$ cat src/rtl/mips_alu.sv
`default_nettype none
// ============================================================================
// Module   : mips_alu
// Purpose  : 32-bit MIPS ALU with combinational result/zero/overflow and an
//            ALUOut pipeline register (result + zero) captured every cycle.
// Revision : 1.0 - initial release
// ============================================================================
module mips_alu #(
  parameter int WIDTH = 32
) (
  input  logic             clk,
  input  logic             reset,
  input  logic [WIDTH-1:0] srca,
  input  logic [WIDTH-1:0] srcb,
  input  logic [2:0]       alucontrol,
  output logic [WIDTH-1:0] aluresult,
  output logic             zero,
  output logic             overflow,
  output logic [WIDTH-1:0] aluout,
  output logic             zero_q
);

  localparam logic [1:0] c_op_and = 2'b00;
  localparam logic [1:0] c_op_or  = 2'b01;
  localparam logic [1:0] c_op_sum = 2'b10;
  localparam logic [1:0] c_op_slt = 2'b11;

  logic             w_invert_b;
  logic [WIDTH-1:0] w_b;
  logic [WIDTH-1:0] w_sum;
  logic             w_sum_ovf;
  logic             w_lt;
  logic [WIDTH-1:0] aluout_d;
  logic [WIDTH-1:0] aluout_q;
  logic             zero_q_d;
  logic             zero_q_r;

  // Bit 2 turns the adder into a subtractor: A + ~B + 1.
  assign w_invert_b = alucontrol[2];
  assign w_b        = w_invert_b ? ~srcb : srcb;
  assign w_sum      = srca + w_b + {{(WIDTH-1){1'b0}}, w_invert_b};

  // Signed overflow seen by the adder, valid for both add and subtract since
  // the second adder operand is already the (inverted) B.
  assign w_sum_ovf  = (srca[WIDTH-1] == w_b[WIDTH-1]) &&
                      (w_sum[WIDTH-1] != srca[WIDTH-1]);

  // Overflow-corrected sign of A-B gives a true signed less-than.
  assign w_lt       = w_sum[WIDTH-1] ^ w_sum_ovf;

  always_comb begin
    aluresult = '0;
    overflow  = 1'b0;
    unique case (alucontrol[1:0])
      c_op_and: aluresult = srca & w_b;
      c_op_or:  aluresult = srca | w_b;
      c_op_sum: begin
        aluresult = w_sum;
        overflow  = w_sum_ovf;
      end
      c_op_slt: begin
        // 011 is reserved and yields zero; 111 is SLT.
        if (w_invert_b) begin
          aluresult = {{(WIDTH-1){1'b0}}, w_lt};
        end
      end
      default: aluresult = '0;
    endcase
  end

  assign zero = (aluresult == '0);

  always_comb begin
    aluout_d = aluresult;
    zero_q_d = zero;
  end

  always_ff @(posedge clk) begin
    if (!reset) begin
      aluout_q <= '0;
      zero_q_r <= 1'b1;
    end else begin
      aluout_q <= aluout_d;
      zero_q_r <= zero_q_d;
    end
  end

  assign aluout = aluout_q;
  assign zero_q = zero_q_r;

endmodule
`default_nettype wire

$ cat config.mk
export PLATFORM = asap7
export DESIGN_NAME = mips_alu
export DESIGN_NICKNAME = d
export VERILOG_FILES = /design/src/rtl/mips_alu.sv
export SDC_FILE = /design/constraint.sdc
export NUM_CORES = 1
export LEC_CHECK = 0
export BUFFER_PORTS_ARGS = -buffer_cell BUFx4_ASAP7_75t_R
export CAP_MARGIN = 20
export CORE_UTILIZATION = 35
export CORNER = BC
export CTS_BUF_LIST = BUFx2_ASAP7_75t_R BUFx4_ASAP7_75t_R BUFx8_ASAP7_75t_R
export CTS_CLUSTER_SIZE = 12
export DETAILED_ROUTE_END_ITERATION = 7
export GPL_TIMING_DRIVEN = 0
export PLACE_DENSITY = 0.63
export SLEW_MARGIN = 10
export SYNTH_ARGS = -nofsm -noshare
export SYNTH_HDL_FRONTEND = slang
export SYNTH_SLANG_ARGS = --single-unit
$ cat constraint.sdc
# times in ps, capacitances in fF
create_clock -name clk -period 600 [get_ports clk]
set_input_delay 30 -clock clk [delete_from_list [all_inputs] [get_ports clk]]
set_output_delay 30 -clock clk [all_outputs]
set_load 3 [all_outputs]
# [Yosys cells after proc, flatten, opt, wreduce, memory -nomap -nowiden]
# Cells that the tools add are included.
[totals] ram_bits=0 inputBits=69 wordCells=20 romBits=0 latch_bits=0 n_memories=0 out_inout_bits=67 ff_bits=33
[op_classes] bitwise=4 n_reduce_logical=3 n_div=0 eq_ne=5 n_lt_le_gt_ge=0 mul=0 addsub=2 mux=4 shift=0
[ops] cell="$pmux W32 S4" n=1
[ops] cell="$add A32 B1 Y32" n=1
[ops] cell="$add A32 B32 Y32" n=1
[ops] cell="$and A32 B32 Y32" n=1
[ops] cell="$logic_not A32 Y1" n=1
[ops] cell="$mux W32" n=1
[ops] cell="$not A32 Y32" n=1
[ops] cell="$or A32 B32 Y32" n=1
[ops] cell="$eq A2 B2 Y1 const B" n=2
[ops] cell="$eq A2 B1 Y1 const B" n=1
[ops] cell="$logic_not A2 Y1" n=1
[ops] cell="$mux W1" n=2
[ops] cell="$eq A1 B1 Y1" n=1
[ops] cell="$logic_and A1 B1 Y1" n=1
[ops] cell="$ne A1 B1 Y1" n=1
[ops] cell="$xor A1 B1 Y1" n=1

# [Depth between registers and ports, before layout]
# Gate-level depths: netlist of the first run.
[logic_depth] word_depth=10 mapped_depth=22 depth_no_buf=16

# [Least setup slack after synthesis of the first run]
# Ideal clock, no wire load.
[synth_timing] kind="input to output" startpoint="input alucontrol[2]" endpoint="output zero" n_path_buf=8 cell_stages=21 arrival_time_ps=468.4 path_slack_ps=101.6 required_ps=570.0 path_cell_list="BUFx6f -> BUFx6f -> BUFx3 -> BUFx2 -> BUFx2 -> BUFx2 -> AOI21x1 -> FAx1 -> OR2x2 -> MAJx2 -> AO32x1 -> BUFx3 -> AO21x1 -> AO31x2 -> OA211x2 -> AO221x1 -> BUFx2 -> NOR2x1 -> AND5x2 -> AND3x4 -> AND3x2"
[synth_between] word_cells_on_any_way=12 cone_classes="2 x add/sub; 2 x eq/ne; 3 x mux; 3 x bitwise; 2 x reduce/logical"
[synth_rtl] element="from (decl)" line_no="15" text="input logic [2:0] alucontrol,"
[synth_rtl] element="$mux W32" line_no="40" text="assign w_b = w_invert_b ? ~srcb : srcb;"
[synth_rtl] element="$add A32 B32 Y32" line_no="41" text="assign w_sum = srca + w_b + {{(WIDTH-1){1'b0}}, w_invert_b};"
[synth_rtl] element="$add A32 B1 Y32" line_no="41"
[synth_rtl] element="$pmux W32 S4 (*)" line_no="54" text="unique case (alucontrol[1:0])"
[synth_rtl] element="via aluresult[26]" line_no="16" text="output logic [WIDTH-1:0] aluresult,"
[synth_rtl] element="$logic_not A32 Y1 (*)" line_no="71" text="assign zero = (aluresult == '0);"
[synth_rtl] element="to (decl)" line_no="17" text="output logic zero,"
# Mark *: on every way through the listed nets, which the timed path passes. The rest lies on a longest branch.

# [Worst setup path after layout of the first run]
[layout_timing] startpoint="input alucontrol[2]" endpoint="output zero"
[layout_between] elab_chain_len=9 word_cells_on_any_way=12 cone_classes="2 x add/sub; 2 x eq/ne; 3 x mux; 3 x bitwise; 2 x reduce/logical"
[layout_rtl] element="$mux W32" line_no="40"
[layout_rtl] element="$add A32 B32 Y32" line_no="41"
[layout_rtl] element="$add A32 B1 Y32" line_no="41"
[layout_rtl] element="$ne A1 B1 Y1" line_no="46" text="(w_sum[WIDTH-1] != srca[WIDTH-1]);"
[layout_rtl] element="$logic_and A1 B1 Y1" line_no="45" text="assign w_sum_ovf = (srca[WIDTH-1] == w_b[WIDTH-1]) &&"
[layout_rtl] element="$xor A1 B1 Y1" line_no="49" text="assign w_lt = w_sum[WIDTH-1] ^ w_sum_ovf;"
[layout_rtl] element="$mux W1" line_no="63" text="if (w_invert_b) begin"
[layout_rtl] element="$pmux W32 S4 (*)" line_no="54"
[layout_rtl] element="$logic_not A32 Y1 (*)" line_no="71"
# Mark *: on every way between the ends. The rest lies on a longest branch, timed or not.

==> results of run 1 <==
[worst min path at each step]
stage | to | cells past startpoint | from
3_3_place_gp | zero_q | 3 | reset
6_report | zero_q | 3 | reset
5_1_grt | zero_q | 3 | reset
2_1_floorplan | aluout[25] | 2 | reset
3_5_place_dp | zero_q | 3 | reset
4_1_cts | zero_q | 3 | reset
[logic make-up after synthesis]
group,after synthesis,synth area share
fa+ha+maj,36,0.04524
compound gates,260,0.3023
flops,33,0.09076
simple gates,326,0.2895
buf+inv,203,0.1114
xor+xnor,106,0.1609
[flip-flops by register name, indices dropped and copies added, names as in the netlist]
register / flops
zero_q: 1
aluout: 32
[routing by layer]
| layer | vias to the layer above | wire [µm] | GRT usage |
|---|---|---|---|
| M6 | 0 | 0 | 0 |
| M3 | 584 | 1320 | 0.1733 |
| M5 | 0 | 85 | 0.01884 |
| M2 | 4917 | 1196 | 0.2188 |
| M7 | - | 0 | 0 |
| M1 | 3604 | - | - |
| M4 | 72 | 285 | 0.01834 |
[worst max-delay path, delay by kind of cell]
kind | cells | cell delay, ps
and+or+nand+nor | 8 | 203
adders and majority gates | 1 | 27
buffers and inverters | 9 | 202
AOI/OAI and AO/OA | 4 | 58
[where the power goes]
| part | internal, µW | total [µW] | switching, µW |
|---|---|---|---|
| combinational | 186 | 376 | 190 |
| sequential | 93.1 | 95.3 | 2.10 |
| clock | 23.2 | 55.2 | 32.0 |
| total | 302 | 526 | 224 |
[cells in the mapped netlist, drive strengths merged (6+ instances only)]
master  count
AO32       23
OAI21      16
NOR2       31
INV       111
AO21       77
OA21       17
AND5        8
AO221      54
MAJ        35
OR3        54
XOR2       69
NAND2      50
OA211      15
AND4       23
AOI221      6
XNOR2      37
AOI21      16
OR4        13
BUF        92
AND3       28
AND2       93
DFFHQN     33
NOR3        9
AO22       11
OR2         9
[through the flow]
step           instances  setup slack, ps
2_1_floorplan        964            101.6
3_3_place_gp        1189            33.44
3_5_place_dp        1189            35.35
4_1_cts             1197            34.62
5_1_grt             1197            15.50
6_report            1197            29.73
[area by class of cell]
type	count	area, µm²	share of cell area
clock buffer	5	0.5103	0.004237
buffer	92	6.926	0.05751
sequential	33	9.623	0.07990
timing repair buffer	97	9.900	0.08220
multi-input combinational	728	84.59	0.7024
tap	128	3.732	0.03099
clock inverter	3	0.2624	0.002179
inverter	111	4.884	0.04056
==> results.yml, run 1 <==
worst_setup_path:
  worst_ep_arrival_time_ps: 540
  critPathLaunch: "alucontrol[2]"
  cp_data_required_time_ps: 570
  start_kind: "input pin"
  max_stage_delay_ps: 37
  cp_cell_sequence: "BUFx6f, BUFx6f, BUFx3, BUFx2, BUFx2, BUFx2, AOI21x1, FAx1, AND2x2, INVx1, OAI21x1, AND4x1, OAI21x1, NAND2x1, NOR2x1, OR5x1, BUFx2, AOI221x1, AND5x2, AND3x4, AND3x2, BUFx4"
  crit_slowest_cell: "BUFx2"
  critPathKind: "input pin to primary output"
  crit_end: "zero"
  cp_max_fo: 10
  crit_path_end_kind: "primary output"
  cp_common_cell: "BUFx2"
sta:
  drv_slew: 0
  fmax_ghz: 1.754
  period_needed_ps: 570.3
  tns_ps: 0
  hold_ws_ps: 19.88
  hold_viol: 0
  finalCritPeriodShare: 0.9505
  setup_viol: 0
  tightest_slew_ps: 48.91
  rsz0062_at_grt: "no"
  slew_headroom: 0.8472
clock_network:
  cts_hold_buf: 0
  cts_tree: "built"
  cts_made_buffers: 5
  post-cts-setup-buffer-count: 0
  clkSlewWorstSetupHoldPaths_ps: 17
  clock-root-buffer: "BUFx4"
  htree_levels: 2
  cts_buffer_depth: 2
  clock_sinks: 33
  cts_resized: 0
logic_synthesis:
  ys_seq_area_frac: 0.09076
  synth_top_cell_by_area: "XOR2x2"
  ys_ff_latch: 33
  synth-async-reset-ratio: 0
  synth_cell_type_count: 45
  yosysWarningCount: 1
  netlist.area_leader.share: 0.1013
  synth_area_um2: 106.0
  synthCells: 964
  synthFlopType: "DFFHQNx1"
  synth_fp_nets: 1034
  synth.area.top_cells: "XOR2x2 (10%), DFFHQNx1 (9.1%), AND2x2 (7.7%)"
  syn_area_per_cell_um2: 0.1100
floorplan:
  die_x_um: 19.40
  io_pins: 136
  die_area_um2: 376.5
  start_util: 0.3540
  die-height_um: 19.40
  coreArea_um2: 299.5
  num_rows: 64
cells_and_area:
  final_area_um2: 120.4
  drive_above_1_share: 0.4574
  fin_nets: 1138
  fillCellCount: 1638
  final_core_util: 0.4021
  layout_common_cells: "INVx1 (110), BUFx4 (102), AND2x2 (93)"
  final_common_cell: "INVx1"
  synthToLayoutAreaGrowth_pct: 13.59
  diodes: 0
placed_design:
  gp_congestion: 0.6106
  port-buffer-count: 97
  placed_cell_area_um2: 119.7
  place_hpwl_um: 2460
pwr:
  totalPowerFinal_uw: 526.4
  power_per_cell_area_nw_per_um2: 4371
  leakagePower_uw: 0.07866
  vdd_drop_max_v: 0.001184
global_routing:
  grt_usage: 0.08880
  grt_max_degree: 13
  grt_pass1_wl_um: 4315
  grt_overflow: 0
  grt_pass1_vias: 7980
detailed_routing:
  vias: 9177
  wl_per_cell_um: 2.414
  drt_pass1_iterations: 4
  drtIter0Drc: 284
  viasPerCell: 7.667
  antenna_left: 0
  drc: 0
  wirelength_um: 2889
run_status:
  outcome: "complete, no violations"
worst_hold_path:
  hold_class: "input pin to register"
flow_run:
  drv_cap: 0
(Power assumes the default switching activity.)
==> run 2, diff against run 1 <==
--- a/config.mk
+++ b/config.mk
@@ -12,6 +12,7 @@
 export CTS_BUF_LIST = BUFx2_ASAP7_75t_R BUFx4_ASAP7_75t_R BUFx8_ASAP7_75t_R
 export CTS_CLUSTER_SIZE = 12
 export DETAILED_ROUTE_END_ITERATION = 7
+export GPL_ROUTABILITY_DRIVEN = 0
 export GPL_TIMING_DRIVEN = 0
 export PLACE_DENSITY = 0.63
 export SLEW_MARGIN = 10
==> constraint.sdc (replaced) <==
# times in ps, capacitances in fF
create_clock -name clk -period 600 [get_ports clk]
set_input_delay 0 -clock clk [delete_from_list [all_inputs] [get_ports clk]]
set_output_delay 0 -clock clk [all_outputs]
set_load 3 [all_outputs]
==> results.yml, run 2 (same netlist as run 1, synthesis figures left out) <==
run_status:
  outcome: "complete, no violations"
pwr:
  switching_power_uw: 223.7
  pwr-share-clk: 0.105
  leakagePower_uw: 0.07870
  power_switching_share: 0.4251
  power_per_cell_area_nw_per_um2: 4368
  totalPowerFinal_uw: 526.4
  vdd_drop_max_v: 0.001185
  p_seq_frac: 0.181
  p_int_uw: 302.6
  p_comb_frac: 0.714
sta:
  setup_viol: 0
  period_needed_ps: 509.3
  tightest_slew_ps: 49.29
  hold_viol: 0
  fin_ws_ps: 90.67
  slew_headroom: 0.8460
  hold_ws_ps: 1.600
  finalCritPeriodShare: 0.8489
  fmax_ghz: 1.963
  tns_ps: 0
  rsz0062_at_grt: "no"
  drv_slew: 0
floorplan:
  die_area_um2: 376.5
  die_x_um: 19.40
  num_rows: 64
  start_util: 0.3540
  coreArea_um2: 299.5
  die-height_um: 19.40
  io_pins: 136
detailed_routing:
  wirelength_um: 2881
  drtIter0Drc: 309
  wl_per_cell_um: 2.405
  viasPerCell: 7.674
  vias: 9193
  antenna_left: 0
  drt_pass1_iterations: 4
  drc: 0
global_routing:
  grt_usage: 0.08883
  grt_pass1_vias: 7986
  grt_pass1_wl_um: 4317
  grt_overflow: 0
  grt_max_degree: 13
placed_design:
  place_inst: 1189
  place_hpwl_um: 2460
  dp_worst_setup_slack_ps: 95.35
  port-buffer-count: 97
worst_hold_path:
  hold_class: "input pin to register"
  hold_path_end: "zero_q"
  whs_path_depth: 4
  worstHoldStart: "reset"
cells_and_area:
  fin_nets: 1139
  layout_common_cells: "INVx1 (110), BUFx4 (102), AND2x2 (93)"
  drive_above_1_share: 0.4579
  stdcell_count: 1198
  final_common_cell: "INVx1"
  largest_reg_flops: 32
  synthToLayoutAreaGrowth_pct: 13.66
  diodes: 0
  ff_latch_area_um2: 9.623
  fillCellCount: 1638
  multiInputGateArea_um2: 84.59
clock_network:
  clock-root-buffer: "BUFx4"
  cts_made_buffers: 5
  htree_levels: 2
  clkSlewWorstSetupHoldPaths_ps: 17
  clock_sinks: 33
  cts_tree: "built"
  cts_resized: 0
  cts_buffer_depth: 2
worst_setup_path:
  start_kind: "input pin"
  worst_ep_arrival_time_ps: 509
  critPathKind: "input pin to primary output"
  cp_max_fo: 10
  crit_path_end_kind: "primary output"
  cp_data_required_time_ps: 600
flow_run:
  drv_cap: 0
[run 2: changes by cell type in the layout (fill, tap and decap cells not counted), sizes merged]
cell  previous run  this run
BUF            194       195
[run 2: area by class of cell]
| type | instances | share of cell area |
|---|---|---|
| multi-input combinational | 728 | 0.7020 |
| timing repair buffer | 98 | 0.08276 |
| sequential | 33 | 0.07985 |
| buffer | 92 | 0.05747 |
| inverter | 111 | 0.04053 |
| tap | 128 | 0.03097 |
| clock buffer | 5 | 0.004235 |
| clock inverter | 3 | 0.002178 |
[run 2: worst max-delay path, cell delays in order]
cell	delay, ps
BUFx6f	13
BUFx6f	16
BUFx3	22
BUFx2	32
BUFx2	37
BUFx2	34
AOI21x1	16
FAx1	27
AND2x2	24
INVx1	13
OAI21x1	9
AND4x1	32
OAI21x1	20
NAND2x1	29
NOR2x1	14
OR5x1	33
BUFx2	18
AOI221x1	13
AND5x2	31
AND3x4	20
AND3x2	20
BUFx4	19
[run 2: worst max path at each step]
stage                              from  endpoint
after floorplan           alucontrol[2]    zero_q
after global placement    alucontrol[2]      zero
after detailed placement  alucontrol[2]      zero
after CTS                 alucontrol[2]      zero
after global routing      alucontrol[2]      zero
final                     alucontrol[2]      zero
[run 2: power groups by stage]
stage	sequential, µW	clock (µW)	combinational [µW]
after floorplan	97.9	0	298
after global placement	98.1	0	374
after detailed placement	98.1	0	376
after CTS	95.3	56.0	376
after global routing	95.5	58.7	391
final	95.3	55.2	376
[run 2: stage by stage]
| stage | utilization | area, µm² |
|---|---|---|
| finish | 0.4023 | 120.5 |
| global placement | 0.3995 | 119.7 |
| global route | 0.4023 | 120.5 |
| detailed placement | 0.3995 | 119.7 |
| CTS | 0.4023 | 120.5 |
| floorplan | - | 106.0 |
[run 2: timing repair]
item                      CTS  global route
hold buffers                1             0
hold endpoints to repair   12             0
setup buffers               0             0
[run 2: metal layers]
| metal | routed length (µm) | vias to the layer above | global-route usage |
|---|---|---|---|
| M6 | 0 | 2 | 0 |
| M3 | 1320 | 629 | 0.1735 |
| M5 | 83 | 2 | 0.01884 |
| M7 | 0 | - | 0 |
| M2 | 1177 | 4885 | 0.2187 |
| M4 | 299 | 69 | 0.01844 |
| M1 | - | 3606 | - |
==> run 3, diff against run 2 <==
==> constraint.sdc (replaced) <==
# times in ps, capacitances in fF
create_clock -name clk -period 470 [get_ports clk]
set_input_delay 0 -clock clk [delete_from_list [all_inputs] [get_ports clk]]
set_output_delay 0 -clock clk [all_outputs]
set_load 3 [all_outputs]
==> results.yml, run 3 (same netlist as run 1, synthesis figures left out) <==
sta:
  fmax_ghz: 2.220
  fin_ws_ps: 19.56
  finalCritPeriodShare: 0.9584
  slew_headroom: 0.8270
  hold_ws_ps: 1.530
  period_needed_ps: 450.4
  tightest_slew_ps: 55.34
  hold_viol: 0
  setup_viol: 0
  drv_slew: 0
  rsz0062_at_grt: "no"
placed_design:
  port-buffer-count: 97
  dp_worst_setup_slack_ps: -34.65
  place_hpwl_um: 2460
  placed_cell_area_um2: 119.7
worst_setup_path:
  cp_common_cell: "BUFx6f"
  cp_data_required_time_ps: 470
  crit_slowest_cell: "AND4x1"
  path_buf_inv: 7
  crit_path_end_kind: "primary output"
  start_kind: "input pin"
  cp_cell_sequence: "BUFx6f, BUFx6f, BUFx3, BUFx6f, AOI21x1, FAx1, AND2x2, INVx1, OAI21x1, AND4x1, OAI21x1, OR3x1, OA211x2, OR3x1, BUFx2, NOR3x1, AND5x2, AND3x4, AND3x2, BUFx4"
  path_delay_family: "simple AND/OR/NAND/NOR gates"
  max_stage_delay_ps: 32
  worst_ep_arrival_time_ps: 450
  critPathKind: "input pin to primary output"
  cp_max_fo: 19
detailed_routing:
  wl_m3_um: 1322
  drtIter0Drc: 315
  vias: 9234
  wirelength_um: 2881
  dr_wl_m4_um: 281
  viasPerCell: 7.721
  m2_length_um: 1194
  wl_per_cell_um: 2.409
  drc: 0
  drt_pass1_iterations: 4
  antenna_left: 0
floorplan:
  num_rows: 64
  die_x_um: 19.40
  die_area_um2: 376.5
  coreArea_um2: 299.5
  io_pins: 136
  die-height_um: 19.40
  start_util: 0.3540
cells_and_area:
  final_common_cell: "INVx1"
  drive_above_1_share: 0.4579
  fillCellCount: 1641
  fin_nets: 1137
  largest_reg_flops: 32
  diodes: 0
  final_area_um2: 120.5
  layout_common_cells: "INVx1 (110), BUFx4 (102), AND2x2 (93)"
  final_core_util: 0.4023
  synthToLayoutAreaGrowth_pct: 13.64
clock_network:
  clock-root-buffer: "BUFx4"
  cts_buffer_depth: 2
  clock_sinks: 33
  cts_made_buffers: 5
  clkSlewWorstSetupHoldPaths_ps: 17
  post-cts-setup-buffer-count: 0
  htree_levels: 2
  cts_tree: "built"
worst_hold_path:
  hold_path_end: "zero_q"
  whs_path_depth: 4
  hold_class: "input pin to register"
  worstHoldStart: "reset"
run_status:
  outcome: "complete, no violations"
global_routing:
  grt_usage: 0.08881
  grt_max_degree: 20
  grt_overflow: 0
  grt_pass1_wl_um: 4318
  grt_pass1_vias: 7987
pwr:
  totalPowerFinal_uw: 672.5
  power_per_cell_area_nw_per_um2: 5581
  leakagePower_uw: 0.07877
  vdd_drop_max_v: 0.001514
flow_run:
  drv_cap: 0
run 3: how the worst max path moves through the flow:
stage | start | to | slack, ps | depth (start not counted)
after floorplan | alucontrol[2] | zero_q | 26 | 21
after global placement | alucontrol[2] | zero | -37 | 22
after detailed placement | alucontrol[2] | zero | -35 | 22
after CTS | alucontrol[2] | zero | 7 | 21
after global routing | alucontrol[2] | zero | 3 | 20
final | alucontrol[2] | zero | 20 | 20
run 3: routing by layer:
| metal | share of wire | vias to the layer above | GRT usage |
|---|---|---|---|
| M1 | - | 3602 | - |
| M7 | 0 | - | 0 |
| M4 | 0.098 | 67 | 0.01844 |
| M5 | 0.028 | 0 | 0.01884 |
| M3 | 0.46 | 572 | 0.1736 |
| M6 | 0 | 0 | 0 |
| M2 | 0.41 | 4993 | 0.2185 |
run 3: power by group:
group / total, µW / switching (µW) / internal, µW
clock: 70.4 / 40.8 / 29.6
combinational: 480 / 243 / 238
sequential: 122 / 2.68 / 119
run 3: metrics by stage:
| step | instances | setup TNS, ps |
|---|---|---|
| 3_3_place_gp | 1189 | -90.36 |
| 2_1_floorplan | 964 | 0 |
| 5_1_grt | 1196 | 0 |
| 4_1_cts | 1197 | 0 |
| 3_5_place_dp | 1189 | -82.68 |
| 6_report | 1196 | 0 |
run 3: final cells by class:
cell class / instances / area [µm²] / share of cell area
inverters: 111 / 4.884 / 0.04054
clock buffers: 5 / 0.5103 / 0.004235
well taps: 128 / 3.732 / 0.03098
repair buffers: 98 / 9.973 / 0.08277
clock inverters: 3 / 0.2624 / 0.002178
flip-flops and latches: 33 / 9.623 / 0.07986
plain buffers: 90 / 6.853 / 0.05687
multi-input cells: 728 / 84.65 / 0.7026
run 3: repair_timing:
action                                 CTS  global route
hold buffers                             1             0
setup endpoints to repair                2             1
endpoints found under the hold margin   12             0
gates resized for setup                  4             0
run 3: tightest hold or removal path, delay by kind of cell:
kind            cells  cell delay, ps
compound gates      1              14
buf+inv             3              42
